$ cat src/rtl/move_scheduler.sv
// move_scheduler: arbitrates frame-driven gravity and keyboard moves into a
// single req/ack stream of board operations (shift, rotate, drop, lock,
// line-clear, spawn) and tracks game-over and the spawn count.
module move_scheduler #(
    parameter int FRAMES_PER_DROP      = 14,
    parameter int FAST_FRAMES_PER_DROP = 2,
    parameter int REPEAT_DELAY         = 10,
    parameter int REPEAT_FRAMES        = 4
) (
    input  logic        Clk,
    input  logic        Reset_n,
    input  logic        frame_clk,
    input  logic [7:0]  keycode,
    input  logic        game_en,
    output logic        move_req,
    output logic [2:0]  move_op,
    input  logic        move_ack,
    input  logic        move_blocked,
    output logic        game_over,
    output logic [15:0] pieces_spawned
);

    typedef enum logic [2:0] {
        S_START,
        S_IDLE,
        S_MOVE,
        S_LOCK,
        S_CLEAR,
        S_SPAWN,
        S_OVER
    } state_t;

    localparam logic [2:0] OP_NONE   = 3'd0;
    localparam logic [2:0] OP_LEFT   = 3'd1;
    localparam logic [2:0] OP_RIGHT  = 3'd2;
    localparam logic [2:0] OP_ROTATE = 3'd3;
    localparam logic [2:0] OP_DOWN   = 3'd4;
    localparam logic [2:0] OP_LOCK   = 3'd5;
    localparam logic [2:0] OP_CLEAR  = 3'd6;
    localparam logic [2:0] OP_SPAWN  = 3'd7;

    localparam logic [7:0] KEY_LEFT   = 8'h04;
    localparam logic [7:0] KEY_RIGHT  = 8'h07;
    localparam logic [7:0] KEY_ROTATE = 8'h1A;
    localparam logic [7:0] KEY_SOFT   = 8'h16;

    localparam logic [7:0] GRAV_LAST  = 8'(FRAMES_PER_DROP - 1);
    localparam logic [7:0] FAST_LAST  = 8'(FAST_FRAMES_PER_DROP - 1);
    localparam logic [7:0] REP_LAST   = 8'(REPEAT_DELAY - 1);
    // After the first repeat the hold counter is rewound so that it reaches
    // REP_LAST again every REPEAT_FRAMES ticks (requires REPEAT_FRAMES <= REPEAT_DELAY).
    localparam logic [7:0] REP_RELOAD = 8'(REPEAT_DELAY - REPEAT_FRAMES);

    state_t     state;
    logic [1:0] rst_pipe;
    logic       rst_n;
    logic       fc_meta, fc_sync, fc_prev;
    logic       frame_tick;
    logic [7:0] prev_key;
    logic [7:0] grav_cnt;
    logic [7:0] hold_cnt;
    logic       grav_pend;
    logic       in_pend;
    logic [2:0] in_op;

    logic       key_change, key_press, is_shift, run;
    logic [2:0] key_op;
    logic [7:0] grav_last;
    logic       grav_fire, rep_fire, issue_in, issue_grav, spawn_ok;

    // Reset: asserts immediately, releases synchronously to Clk
    always_ff @(posedge Clk or negedge Reset_n) begin
        if (!Reset_n) rst_pipe <= '0;
        else          rst_pipe <= {rst_pipe[0], 1'b1};
    end

    assign rst_n = rst_pipe[1];

    // Bring frame_clk into the Clk domain and keep the previous keycode
    always_ff @(posedge Clk or negedge rst_n) begin
        if (!rst_n) begin
            fc_meta  <= 1'b0;
            fc_sync  <= 1'b0;
            fc_prev  <= 1'b0;
            prev_key <= '0;
        end else begin
            fc_meta  <= frame_clk;
            fc_sync  <= fc_meta;
            fc_prev  <= fc_sync;
            prev_key <= keycode;
        end
    end

    assign frame_tick = fc_sync & ~fc_prev;

    // Event decode: key presses, repeat/drop firing, issue decisions
    always_comb begin
        key_op = OP_NONE;
        case (keycode)
            KEY_LEFT:   key_op = OP_LEFT;
            KEY_RIGHT:  key_op = OP_RIGHT;
            KEY_ROTATE: key_op = OP_ROTATE;
            default:    key_op = OP_NONE;
        endcase
        key_change = (keycode != prev_key);
        key_press  = key_change && (key_op != OP_NONE);
        is_shift   = (key_op == OP_LEFT) || (key_op == OP_RIGHT);
        run        = game_en && (state != S_START) && (state != S_OVER);
        grav_last  = (keycode == KEY_SOFT) ? FAST_LAST : GRAV_LAST;
        grav_fire  = run && frame_tick && (grav_cnt >= grav_last);
        rep_fire   = run && frame_tick && is_shift && !key_change && (hold_cnt == REP_LAST);
        issue_in   = (state == S_IDLE) && game_en && in_pend;
        issue_grav = (state == S_IDLE) && game_en && !in_pend && grav_pend;
        spawn_ok   = (state == S_SPAWN) && move_ack && !move_blocked;
    end

    // Gravity counter and pending drop; a fresh piece restarts the count
    always_ff @(posedge Clk or negedge rst_n) begin
        if (!rst_n) begin
            grav_cnt  <= '0;
            grav_pend <= 1'b0;
        end else if (spawn_ok) begin
            grav_cnt  <= '0;
            grav_pend <= 1'b0;
        end else begin
            if (run && frame_tick)
                grav_cnt <= grav_fire ? '0 : grav_cnt + 8'd1;
            if (grav_fire)
                grav_pend <= 1'b1;
            else if (issue_grav)
                grav_pend <= 1'b0;
        end
    end

    // Left/right hold counter for auto-repeat, restarted on any key change
    always_ff @(posedge Clk or negedge rst_n) begin
        if (!rst_n)
            hold_cnt <= '0;
        else if (key_change)
            hold_cnt <= '0;
        else if (run && frame_tick && is_shift)
            hold_cnt <= rep_fire ? REP_RELOAD : hold_cnt + 8'd1;
    end

    // Pending input move; a newer press or repeat overwrites the older op
    always_ff @(posedge Clk or negedge rst_n) begin
        if (!rst_n) begin
            in_pend <= 1'b0;
            in_op   <= OP_NONE;
        end else if (run && (key_press || rep_fire)) begin
            in_pend <= 1'b1;
            in_op   <= key_op;
        end else if (issue_in) begin
            in_pend <= 1'b0;
        end
    end

    // Operation sequencer with registered request, op, game-over and spawn count
    always_ff @(posedge Clk or negedge rst_n) begin
        if (!rst_n) begin
            state          <= S_START;
            move_req       <= 1'b0;
            move_op        <= OP_NONE;
            game_over      <= 1'b0;
            pieces_spawned <= '0;
        end else begin
            case (state)
                S_START: begin
                    if (game_en) begin
                        state    <= S_SPAWN;
                        move_req <= 1'b1;
                        move_op  <= OP_SPAWN;
                    end
                end
                S_IDLE: begin
                    if (issue_in) begin
                        state    <= S_MOVE;
                        move_req <= 1'b1;
                        move_op  <= in_op;
                    end else if (issue_grav) begin
                        state    <= S_MOVE;
                        move_req <= 1'b1;
                        move_op  <= OP_DOWN;
                    end
                end
                S_MOVE: begin
                    if (move_ack) begin
                        if ((move_op == OP_DOWN) && move_blocked) begin
                            state   <= S_LOCK;
                            move_op <= OP_LOCK;
                        end else begin
                            state    <= S_IDLE;
                            move_req <= 1'b0;
                            move_op  <= OP_NONE;
                        end
                    end
                end
                S_LOCK: begin
                    if (move_ack) begin
                        state   <= S_CLEAR;
                        move_op <= OP_CLEAR;
                    end
                end
                S_CLEAR: begin
                    if (move_ack) begin
                        state   <= S_SPAWN;
                        move_op <= OP_SPAWN;
                    end
                end
                S_SPAWN: begin
                    if (move_ack) begin
                        move_req <= 1'b0;
                        move_op  <= OP_NONE;
                        if (move_blocked) begin
                            state     <= S_OVER;
                            game_over <= 1'b1;
                        end else begin
                            state          <= S_IDLE;
                            pieces_spawned <= pieces_spawned + 16'd1;
                        end
                    end
                end
                S_OVER: begin
                    move_req <= 1'b0;
                    move_op  <= OP_NONE;
                end
                default: begin
                    state    <= S_START;
                    move_req <= 1'b0;
                    move_op  <= OP_NONE;
                end
            endcase
        end
    end

endmodule

$ cat config.mk
export PLATFORM = asap7
export DESIGN_NAME = move_scheduler
export DESIGN_NICKNAME = d
export VERILOG_FILES = /design/src/rtl/move_scheduler.sv
export SDC_FILE = /design/constraint.sdc
export NUM_CORES = 1
export LEC_CHECK = 0
export BUFFER_PORTS_ARGS = -buffer_cell BUFx2_ASAP7_75t_R
export CAP_MARGIN = 10
export CORE_MARGIN = 0.5
export CORE_UTILIZATION = 25
export CORNER = BC
export CTS_BUF_LIST = BUFx2_ASAP7_75t_R BUFx4_ASAP7_75t_R BUFx8_ASAP7_75t_R
export DETAILED_ROUTE_END_ITERATION = 10
export GPL_ROUTABILITY_DRIVEN = 1
export GPL_TIMING_DRIVEN = 0
export PLACE_DENSITY_LB_ADDON = 0.1
export SLEW_MARGIN = 30
export SYNTH_ARGS = -nofsm -noshare
export SYNTH_HDL_FRONTEND = slang
export SYNTH_SLANG_ARGS = --single-unit
$ cat constraint.sdc
# times in ps, capacitances in fF
create_clock -name Clk -period 310 [get_ports Clk]
set_input_delay 46.5 -clock Clk [delete_from_list [all_inputs] [get_ports Clk]]
set_output_delay 46.5 -clock Clk [all_outputs]
set_load 5 [all_outputs]
==> reports/results.ini, run 1 <==
[run]
maxCapViolCount = 0

[finish]
n_fill_cell = 859
layout-drive-gt1-share_pct = 32.8
num_antenna_cells = 0
area_of_combinational_cells_with_multiple_inputs_um2 = 19.6
finish.net_count = 408
instances_no_fill = 495
final_area_um2 = 54.2
syn2layout_area_growth_pct = 23.7
area.sequential_um2 = 21.6

[critical_path]
required_ps = 343
worst_setup_path_end_kind = register
most_used_cell_cp = OR5x1
crit_chain = INVx4, OR5x1, BUFx3, OR5x1, BUFx3, OR5x1, OR3x1, XNOR2x1
critical-path-max-stage-delay_ps = 63
r2r_setup_slack_ps = 29
critPathLaunchType = register
critPathKind = register to register
critPathArrivalTime_ps = 313
slowest_stage = DFFASRHQNx1
critical_path.max_fanout = 9

[power_and_ir_drop]
ir_worst_vdd_mv = 3.67
power.density_cell_area_nw_per_um2 = 19400
leakage_nw = 25.7
totalPowerFinal_mw = 1.05

[yosys]
post_synth_num_cell_types = 32
ys.flop_type = DFFASRHQNx1
synth_seq_cells = 57
synth_top_cells_by_area = DFFASRHQNx1, XOR2x2, XNOR2x2
synthCells = 284
synth-warning-count = 1
syn-cell-area_um2 = 43.8
postSynthAreaPerCell_um2 = 0.154
ys_seq_area_share_pct = 49.3
netlist_top_cells_count = DFFASRHQNx1, INVx1, OR3x1
async_flop_share_pct = 100
synth.largest_area_cell = DFFASRHQNx1
synth_largest_type_area_fraction_pct = 49.3
most_instantiated_library_cell_after_synthesis = DFFASRHQNx1

[routing]
post_drt_antenna_nets = 0
wirelength_um = 811
detailedRoute.firstIterationViolations = 61
first_pass_iters = 3
detail_route.drc_violations = 0
drt-vias-per-instance = 5.89
num_vias = 2914
wl_per_cell_um = 1.64

[sta]
finalHoldWorstSlack_ps = 4.02
fin_skew_ps = 2.77
rsz0062_at_grt = no
max_clock_freq_mhz = 3560
totalNegativeSetupSlack_ps = 0
timing.final.hold_violations = 0
final.min_clock_period_ps = 281
timing.slew.headroom_pct = 80.5
max_slew.worst_pin.slew_ps = 62.5
min_period_over_period_pct = 90.5
timing_max_transition_violations_final = 0
number_of_setup_violations_in_the_final_report = 0

[clock_network]
postCtsSetupRepairBufs = 0
clock_latency_ps = 46
htree_levels = 3
clock_sink_count = 57
cts-root-buf = BUFx4
ctsLongestPathBuffers = 2
cts_buffers = 9
cts_tree = done
clkTransAtPathRegs_ps = 15

[global_routing]
globalRoute.totalOverflow = 0
grt_max_degree = 24
first_global_vias = 2771
gr-usage-all-layers_pct = 5.35
grt_first_pass_wirelength_um = 1320

[floorplanning]
core_um2 = 171
io_pins = 35
floorplan.die.height_um = 14.2
site_row_count = 48
die_w_um = 14.2
fp.dieArea_um2 = 203
floorplan.initialDensity_pct = 25.7

[place]
placed_area_um2 = 52.2
hpwlAfterDp_um = 599
port_buffers = 34
placed_cells_incl_taps = 473
place.gp.congestion = 0.530

[hold_path]
worstHoldPathType = input pin to register

[run_status]
outcome = complete, no violations

==> report_power, final <==
| part | leakage [nW] | internal, mW | switching [mW] |
|---|---|---|---|
| Sequential | 6.45 | 0.311 | 0.0680 |
| Clock | 1.17 | 0.109 | 0.104 |
| Combinational | 18.0 | 0.222 | 0.236 |
| Total | 25.7 | 0.643 | 0.408 |
==> state kept, by name, indices dropped and copies added (netlist names), 2 cells and up <==
name and flops:
rst_pipe 2, state 3, pieces_spawned 16, hold_cnt 8, prev_key 8, grav_cnt 8
move_op 3, in_op 2
==> metrics by stage <==
stage	util (%)	setup WS, ps
detailed placement	30.6	31.8
floorplan	-	48.8
finish	31.8	29.3
CTS	31.8	30.3
global route	31.8	22.8
global placement	30.2	31.9
==> metal layers <==
layer  vias to the layer above  routed length, um  global-route usage (%)
M1                        1133                  -                       -
M2                        1647                361                    12.5
M3                          91                377                    9.67
M4                          43                 34                    1.38
M5                           0                 38                    2.89
M6                           0                  0                       0
M7                           -                  0                       0
==> repair_timing <==
action	4_1_cts	5_1_grt
resized for setup	0	0
hold buffers	6	0
hold endpoints to repair	6	0
==> logic make-up (layout without fill, tap and decap cells) <==
family          after synthesis  in the layout  share of synthesized area, %
simple gates                 90             90                          19.4
compound gates               57             57                          14.9
flops                        57             57                          49.3
buf+inv                      51            109                          6.02
xor+xnor                     28             28                          10.3
other cells                   1             58                        0.0998
==> placed cells by master (no fill, tap or decap), types with 3 or more instances in the layout <==
master	instances
AND2x2	14
AND3x1	8
AND4x1	5
AND5x1	4
AO21x1	16
AOI21x1	8
BUFx2	48
BUFx4	9
DFFASRHQNx1	57
INVx1	40
INVx2	4
NAND2x1	11
NOR2x1	4
OA211x2	5
OA21x2	9
OAI21x1	11
OR2x2	3
OR3x1	22
OR4x1	11
OR5x1	7
TIEHIx1	58
XNOR2x2	13
XOR2x2	14
==> worst max-delay path: cells and delay by family, from the launching register on <==
kind / cells / cell delay [ps]
XOR/XNOR: 1 / 10
buffers and inverters: 3 / 52
flip-flops: 1 / 63
AND/OR/NAND/NOR: 4 / 137
==> layout make-up <==
class	instances	area share (%)
plain buffers	9	1.40
clock buffers	13	2.61
clock inverters	3	0.323
inverters	42	3.49
multi-input cells	175	36.0
flip-flops and latches	57	39.8
well taps	96	5.16
tie cells	58	4.68
repair buffers	42	6.45
==> path summary, 6_finish.rpt <==
path / cells after the start / endpoint / from
min in group asynchronous: 3 / rst_pipe[1] / Reset_n
max: 8 / pieces_spawned[15] / state[1]
max reg2reg: 8 / pieces_spawned[15] / state[1]
min reg2reg: 1 / fc_sync / fc_meta
max in group asynchronous: 2 / hold_cnt[7] / rst_pipe[1]
min: 1 / prev_key[2] / keycode[2]
Power figures use the tool's default switching activity.
==> run 2: changes to the inputs <==
==> constraint.sdc (replaced) <==
# times in ps, capacitances in fF
create_clock -name Clk -period 310 [get_ports Clk]
set_input_delay 93 -clock Clk [delete_from_list [all_inputs] [get_ports Clk]]
set_output_delay 93 -clock Clk [all_outputs]
set_load 5 [all_outputs]
==> run 2 against run 1 <==
Critical endpoint unchanged. Clock power about the same. Critical path type unchanged. Cell count shrank 1.2%. Combinational power is essentially flat. Sequential share of layout area rose by 0.32 points.
==> reports/results.ini, run 2 (synthesis gave the netlist of run 1 again) <==
[critical_path]
critPathLaunchType = register  ; unchanged
r2r_cells = 8  ; unchanged
worst_setup_path_end_kind = register  ; unchanged
critPathKind = register to register  ; unchanged
critPathArrivalTime_ps = 314  ; was 313 ps
required_ps = 343  ; about the same
critical_path.max_fanout = 9  ; unchanged

[finish]
area.sequential_um2 = 21.6  ; unchanged
layout-drive-gt1-share_pct = 31.8  ; was 32.8%
final_common_cell = TIEHIx1  ; unchanged
area_of_combinational_cells_with_multiple_inputs_um2 = 19.6  ; unchanged
finish.net_count = 402  ; was 408
syn2layout_area_growth_pct = 22.7  ; was 23.7%
n_fill_cell = 850  ; was 859
final_area_um2 = 53.8  ; was 54.2 um^2
regMostFlops = pieces_spawned  ; unchanged
highest_count_cells_in_the_layout_ignoring_fill_and_taps = TIEHIx1, DFFASRHQNx1, BUFx2  ; unchanged
final_core_utilization_pct = 31.5  ; was 31.8%
largest_register_ffs = 16  ; unchanged
num_antenna_cells = 0  ; unchanged

[hold_path]
worstHoldPathType = register to register  ; was input pin to register
holdPathStages = 1  ; unchanged

[power_and_ir_drop]
power.switching_mw = 0.408  ; about the same
power.clock.fraction_pct = 20.3  ; was 20.2%
ir_worst_vdd_mv = 3.67  ; about the same
combPwrFrac_pct = 43.6  ; was 43.7%
power_switching_share_pct = 38.9  ; was 38.8%
leakage_nw = 25.4  ; was 25.7 nW
internal_mw = 0.641  ; was 0.643 mW
power.density_cell_area_nw_per_um2 = 19500  ; was 19400 nW/um^2
seq_power_share_pct = 36.2  ; was 36.1%

[floorplanning]
die_w_um = 14.2  ; unchanged
fp.dieArea_um2 = 203  ; unchanged
floorplan.die.height_um = 14.2  ; unchanged
io_pins = 35  ; unchanged
core_um2 = 171  ; unchanged
site_row_count = 48  ; unchanged
floorplan.initialDensity_pct = 25.7  ; unchanged

[routing]
num_vias = 2894  ; was 2914
wl_per_cell_um = 1.66  ; was 1.64 um
wl_m2_um = 360  ; was 361 um
first_pass_iters = 3  ; unchanged
m4_length_um = 36  ; was 34 um
post_drt_antenna_nets = 0  ; unchanged
wirelength_um = 811  ; unchanged
drt-vias-per-instance = 5.92  ; was 5.89
m3RoutedLength_um = 373  ; was 377 um
detail_route.drc_violations = 0  ; unchanged
detailedRoute.firstIterationViolations = 67  ; was 61

[place]
hpwlAfterDp_um = 599  ; unchanged
port_buffers = 34  ; unchanged
dp_worst_setup_slack_ps = -14.7  ; was 31.8 ps
placed_area_um2 = 52.2  ; unchanged
place.gp.congestion = 0.530  ; unchanged

[sta]
finalHoldWorstSlack_ps = 29.1  ; was 4.02 ps
max_clock_freq_mhz = 3560  ; about the same
finalWorstSetupSlack_ps = 28.8  ; was 29.3 ps
fin_skew_ps = 2.98  ; was 2.77 ps
timing_max_transition_violations_final = 0  ; unchanged
timing.slew.headroom_pct = 80.5  ; unchanged
final.min_clock_period_ps = 281  ; about the same
number_of_setup_violations_in_the_final_report = 0  ; unchanged
timing.final.hold_violations = 0  ; unchanged
max_slew.worst_pin.slew_ps = 62.5  ; unchanged
rsz0062_at_grt = no  ; unchanged
min_period_over_period_pct = 90.7  ; was 90.5%

[clock_network]
clock_latency_ps = 46  ; about the same
clock_sink_count = 57  ; unchanged
postCtsSetupRepairBufs = 0  ; unchanged
clkTransAtPathRegs_ps = 16  ; was 15 ps
ctsLongestPathBuffers = 2  ; unchanged
post_cts_resize_count = 0  ; unchanged
cts-hold-fix-buffers = 0  ; was 6
cts_tree = done  ; unchanged
cts-root-buf = BUFx4  ; unchanged
htree_levels = 3  ; unchanged
cts_buffers = 9  ; unchanged

[global_routing]
first_global_vias = 2751  ; was 2771
grt_max_degree = 24  ; unchanged
globalRoute.totalOverflow = 0  ; unchanged
grt_first_pass_wirelength_um = 1320  ; about the same
gr-usage-all-layers_pct = 5.34  ; was 5.35%

[run_status]
outcome = complete, no violations  ; unchanged

[run]
maxCapViolCount = 0  ; unchanged

-- run 2: changes by cell type in the layout (fill, tap and decap cells not counted) --
cell / before / now
BUFx2: 48 / 42
-- run 2: area by class of cell --
class / instances / share of cell area [%]
sequential: 57 / 40.2
clock inverter: 3 / 0.325
multi-input combinational: 175 / 36.3
inverter: 42 / 3.52
timing repair buffer: 36 / 5.69
clock buffer: 13 / 2.63
buffer: 9 / 1.41
tie: 58 / 4.72
tap: 96 / 5.20
-- run 2: critical path: stages (launching register included) --
cell         delay (ps)
DFFASRHQNx1          63
INVx4                14
OR5x1                31
BUFx3                20
OR5x1                34
BUFx3                19
OR5x1                44
OR3x1                29
XNOR2x1              10
-- run 2: power by group through the flow --
stage          combinational [mW]  clock (mW)  sequential [mW]
3_5_place_dp                0.460           0            0.385
4_1_cts                     0.462       0.219            0.380
2_1_floorplan               0.390           0            0.376
5_1_grt                     0.477       0.229            0.385
3_3_place_gp                0.457           0            0.386
6_report                    0.457       0.213            0.379
-- run 2: metal layers --
layer	track usage, %	share of wire [%]	vias up
M2	12.5	44	1638
M7	0	0	-
M4	1.40	4.4	43
M1	-	-	1121
M6	0	0	0
M3	9.55	46	92
M5	3.01	5.1	0
-- run 2: final timing paths --
check	from	endpoint	slack [ps]
setup reg to reg	state[1]	pieces_spawned[15]	29
max in group asynchronous	rst_pipe[1]	hold_cnt[7]	215
hold / removal	fc_meta	fc_sync	29
setup / recovery	state[1]	pieces_spawned[15]	29
min in group asynchronous	Reset_n	rst_pipe[1]	37
hold reg to reg	fc_meta	fc_sync	29
-- run 2: metrics by stage --
step / power, mW / setup TNS [ps] / std cells
2_1_floorplan: 0.766 / 0 / 341
3_3_place_gp: 0.843 / -26.7 / 471
3_5_place_dp: 0.845 / -27.1 / 473
4_1_cts: 1.06 / 0 / 489
5_1_grt: 1.09 / 0 / 489
6_report: 1.05 / 0 / 489
==> run 3: changes to the inputs <==
--- a/config.mk
+++ b/config.mk
@@ -14,7 +14,7 @@
 export DETAILED_ROUTE_END_ITERATION = 10
 export GPL_ROUTABILITY_DRIVEN = 1
 export GPL_TIMING_DRIVEN = 0
-export PLACE_DENSITY_LB_ADDON = 0.1
+export PLACE_DENSITY = 0.49
 export SLEW_MARGIN = 30
 export SYNTH_ARGS = -nofsm -noshare
 export SYNTH_HDL_FRONTEND = slang
==> constraint.sdc (replaced) <==
# times in ps, capacitances in fF
create_clock -name Clk -period 310 [get_ports Clk]
set_input_delay 31 -clock Clk [delete_from_list [all_inputs] [get_ports Clk]]
set_output_delay 31 -clock Clk [all_outputs]
set_load 5 [all_outputs]
==> run 3 against run 2 <==
Wire length decreased by 1.7%. Non-clock buffer count increased by 19. First-iteration DRC count decreased by 3.0%. Sequential share of layout area decreased by 0.81 points. Maximum frequency decreased by 0.25%. Critical path depth unchanged. Die area unchanged. Clock skew decreased by 0.15 ps. Global-route usage decreased by 0.21 points. Via count increased by 2.7%. Register-to-register slack about the same. Largest power group unchanged.
==> reports/results.ini, run 3 (synthesis gave the netlist of run 1 again) <==
[hold_path]
worstHoldPathType = input pin to register  ; was register to register
holdPathStages = 2  ; was 1
hold_path.startpoint = keycode[0]  ; was fc_meta
holdPathEnd = prev_key[0]  ; was fc_sync

[critical_path]
required_ps = 342  ; was 343 ps
r2r_setup_slack_ps = 28  ; was 29 ps
rr_endpoint = pieces_spawned[15]  ; unchanged
r2r_cells = 8  ; unchanged
critPathKind = register to register  ; unchanged
worst_setup_path_end_kind = register  ; unchanged
critical_path.max_fanout = 9  ; unchanged
critPathArrivalTime_ps = 313  ; was 314 ps
r2r_start = state[1]  ; unchanged
critPathLaunchType = register  ; unchanged

[finish]
syn2layout_area_growth_pct = 25.2  ; was 22.7%
num_antenna_cells = 0  ; unchanged
n_fill_cell = 859  ; was 850
highest_count_cells_in_the_layout_ignoring_fill_and_taps = BUFx2, TIEHIx1, DFFASRHQNx1  ; was TIEHIx1, DFFASRHQNx1, BUFx2
final_area_um2 = 54.9  ; was 53.8 um^2
regMostFlops = pieces_spawned  ; unchanged
final_core_utilization_pct = 32.2  ; was 31.5%
area.sequential_um2 = 21.6  ; unchanged
largest_register_ffs = 16  ; unchanged
area_of_combinational_cells_with_multiple_inputs_um2 = 19.6  ; unchanged
finish.net_count = 421  ; was 402
layout-drive-gt1-share_pct = 35.0  ; was 31.8%
final_common_cell = BUFx2  ; was TIEHIx1

[clock_network]
cts-hold-fix-buffers = 19  ; was 0
postCtsSetupRepairBufs = 0  ; unchanged
clock_latency_ps = 46  ; about the same
ctsLongestPathBuffers = 2  ; unchanged
cts_tree = done  ; unchanged
post_cts_resize_count = 0  ; unchanged
htree_levels = 3  ; unchanged
cts-root-buf = BUFx4  ; unchanged
cts_buffers = 9  ; unchanged
clock_sink_count = 57  ; unchanged
clkTransAtPathRegs_ps = 14  ; was 16 ps

[routing]
detail_route.drc_violations = 0  ; unchanged
drt-vias-per-instance = 5.85  ; was 5.92
post_drt_antenna_nets = 0  ; unchanged
first_pass_iters = 2  ; was 3
wirelength_um = 797  ; was 811 um
num_vias = 2971  ; was 2894
wl_per_cell_um = 1.57  ; was 1.66 um
m3RoutedLength_um = 394  ; was 373 um
m4_length_um = 34  ; was 36 um
detailedRoute.firstIterationViolations = 65  ; was 67
wl_m2_um = 337  ; was 360 um

[floorplanning]
floorplan.die.height_um = 14.2  ; unchanged
die_w_um = 14.2  ; unchanged
fp.dieArea_um2 = 203  ; unchanged
site_row_count = 48  ; unchanged
io_pins = 35  ; unchanged
core_um2 = 171  ; unchanged
floorplan.initialDensity_pct = 25.7  ; unchanged

[sta]
min_period_over_period_pct = 90.9  ; was 90.7%
final.min_clock_period_ps = 282  ; was 281 ps
max_slew.worst_pin.slew_ps = 97.1  ; was 62.5 ps
number_of_setup_violations_in_the_final_report = 0  ; unchanged
timing.final.hold_violations = 0  ; unchanged
totalNegativeSetupSlack_ps = 0  ; unchanged
finalHoldWorstSlack_ps = 3.53  ; was 29.1 ps
timing_max_transition_violations_final = 0  ; unchanged
fin_skew_ps = 2.83  ; was 2.98 ps
timing.slew.headroom_pct = 69.6  ; was 80.5%
max_clock_freq_mhz = 3550  ; was 3560 MHz
rsz0062_at_grt = no  ; unchanged

[global_routing]
grt_max_degree = 30  ; was 24
gr-usage-all-layers_pct = 5.13  ; was 5.34%
globalRoute.totalOverflow = 0  ; unchanged
gr-usage-m4_pct = 1.44  ; was 1.40%
grt_use_m3_pct = 9.89  ; was 9.55%
gr-usage-m2_pct = 11.5  ; was 12.5%
busiest_layer = M2  ; unchanged
first_global_vias = 2844  ; was 2751
grt_first_pass_wirelength_um = 1300  ; was 1320 um

[place]
hpwlAfterDp_um = 576  ; was 599 um
placed_area_um2 = 51.9  ; was 52.2 um^2
place.gp.congestion = 0.529  ; was 0.530
port_buffers = 34  ; unchanged

[run_status]
outcome = complete, no violations  ; unchanged

[power_and_ir_drop]
ir_worst_vdd_mv = 2.89  ; was 3.67 mV
leakage_nw = 25.9  ; was 25.4 nW
totalPowerFinal_mw = 1.04  ; was 1.05 mW
power.density_cell_area_nw_per_um2 = 19000  ; was 19500 nW/um^2

[run]
maxCapViolCount = 0  ; unchanged

-- run 3: cell count changes in the layout (fill, tap and decap cells not counted) --
cell	before	now
BUFx8	2	1
BUFx12f	1	0
INVx2	4	3
BUFx2	42	63
INVx3	0	1
-- run 3: how the worst max path moves through the flow --
| stage | startpoint | end |
|---|---|---|
| after global placement | state[1] | pieces_spawned[15] |
| after detailed placement | state[1] | pieces_spawned[15] |
| after CTS | state[1] | pieces_spawned[15] |
| after global routing | state[1] | pieces_spawned[15] |
| final | state[1] | pieces_spawned[15] |
| after floorplan | state[1] | pieces_spawned[15] |
-- run 3: report_power, final --
part | internal [mW] | switching (mW) | total, mW | leakage (nW)
combinational | 0.224 | 0.237 | 0.462 | 18.4
sequential | 0.311 | 0.0683 | 0.380 | 6.45
clock | 0.0992 | 0.103 | 0.202 | 1.08
-- run 3: worst max-delay path, cell delays in order, from the launching register on --
cell and delay [ps]:
DFFASRHQNx1 64, INVx4 14, OR5x1 31, BUFx3 20, OR5x1 34, BUFx3 18
OR5x1 44, OR3x1 29, XNOR2x1 11
-- run 3: area by class of cell --
| type | count | area share (%) |
|---|---|---|
| flip-flops and latches | 57 | 39.4 |
| multi-input cells | 175 | 35.6 |
| repair buffers | 55 | 7.75 |
| well taps | 96 | 5.10 |
| tie cells | 58 | 4.62 |
| inverters | 42 | 3.45 |
| clock buffers | 13 | 2.39 |
| plain buffers | 9 | 1.38 |
| clock inverters | 3 | 0.345 |
-- run 3: metal layers --
layer	up-vias	part of all wire [%]
M1	1159	-
M2	1682	42
M3	87	49
M4	43	4.3
M5	0	3.9
M6	0	0
M7	-	0
-- run 3: per-stage QoR --
stage | setup WS, ps | cells
CTS | 29.6 | 507
global route | 21.3 | 508
global placement | 32.8 | 471
finish | 28.1 | 508
floorplan | 48.8 | 341
detailed placement | 33.4 | 472
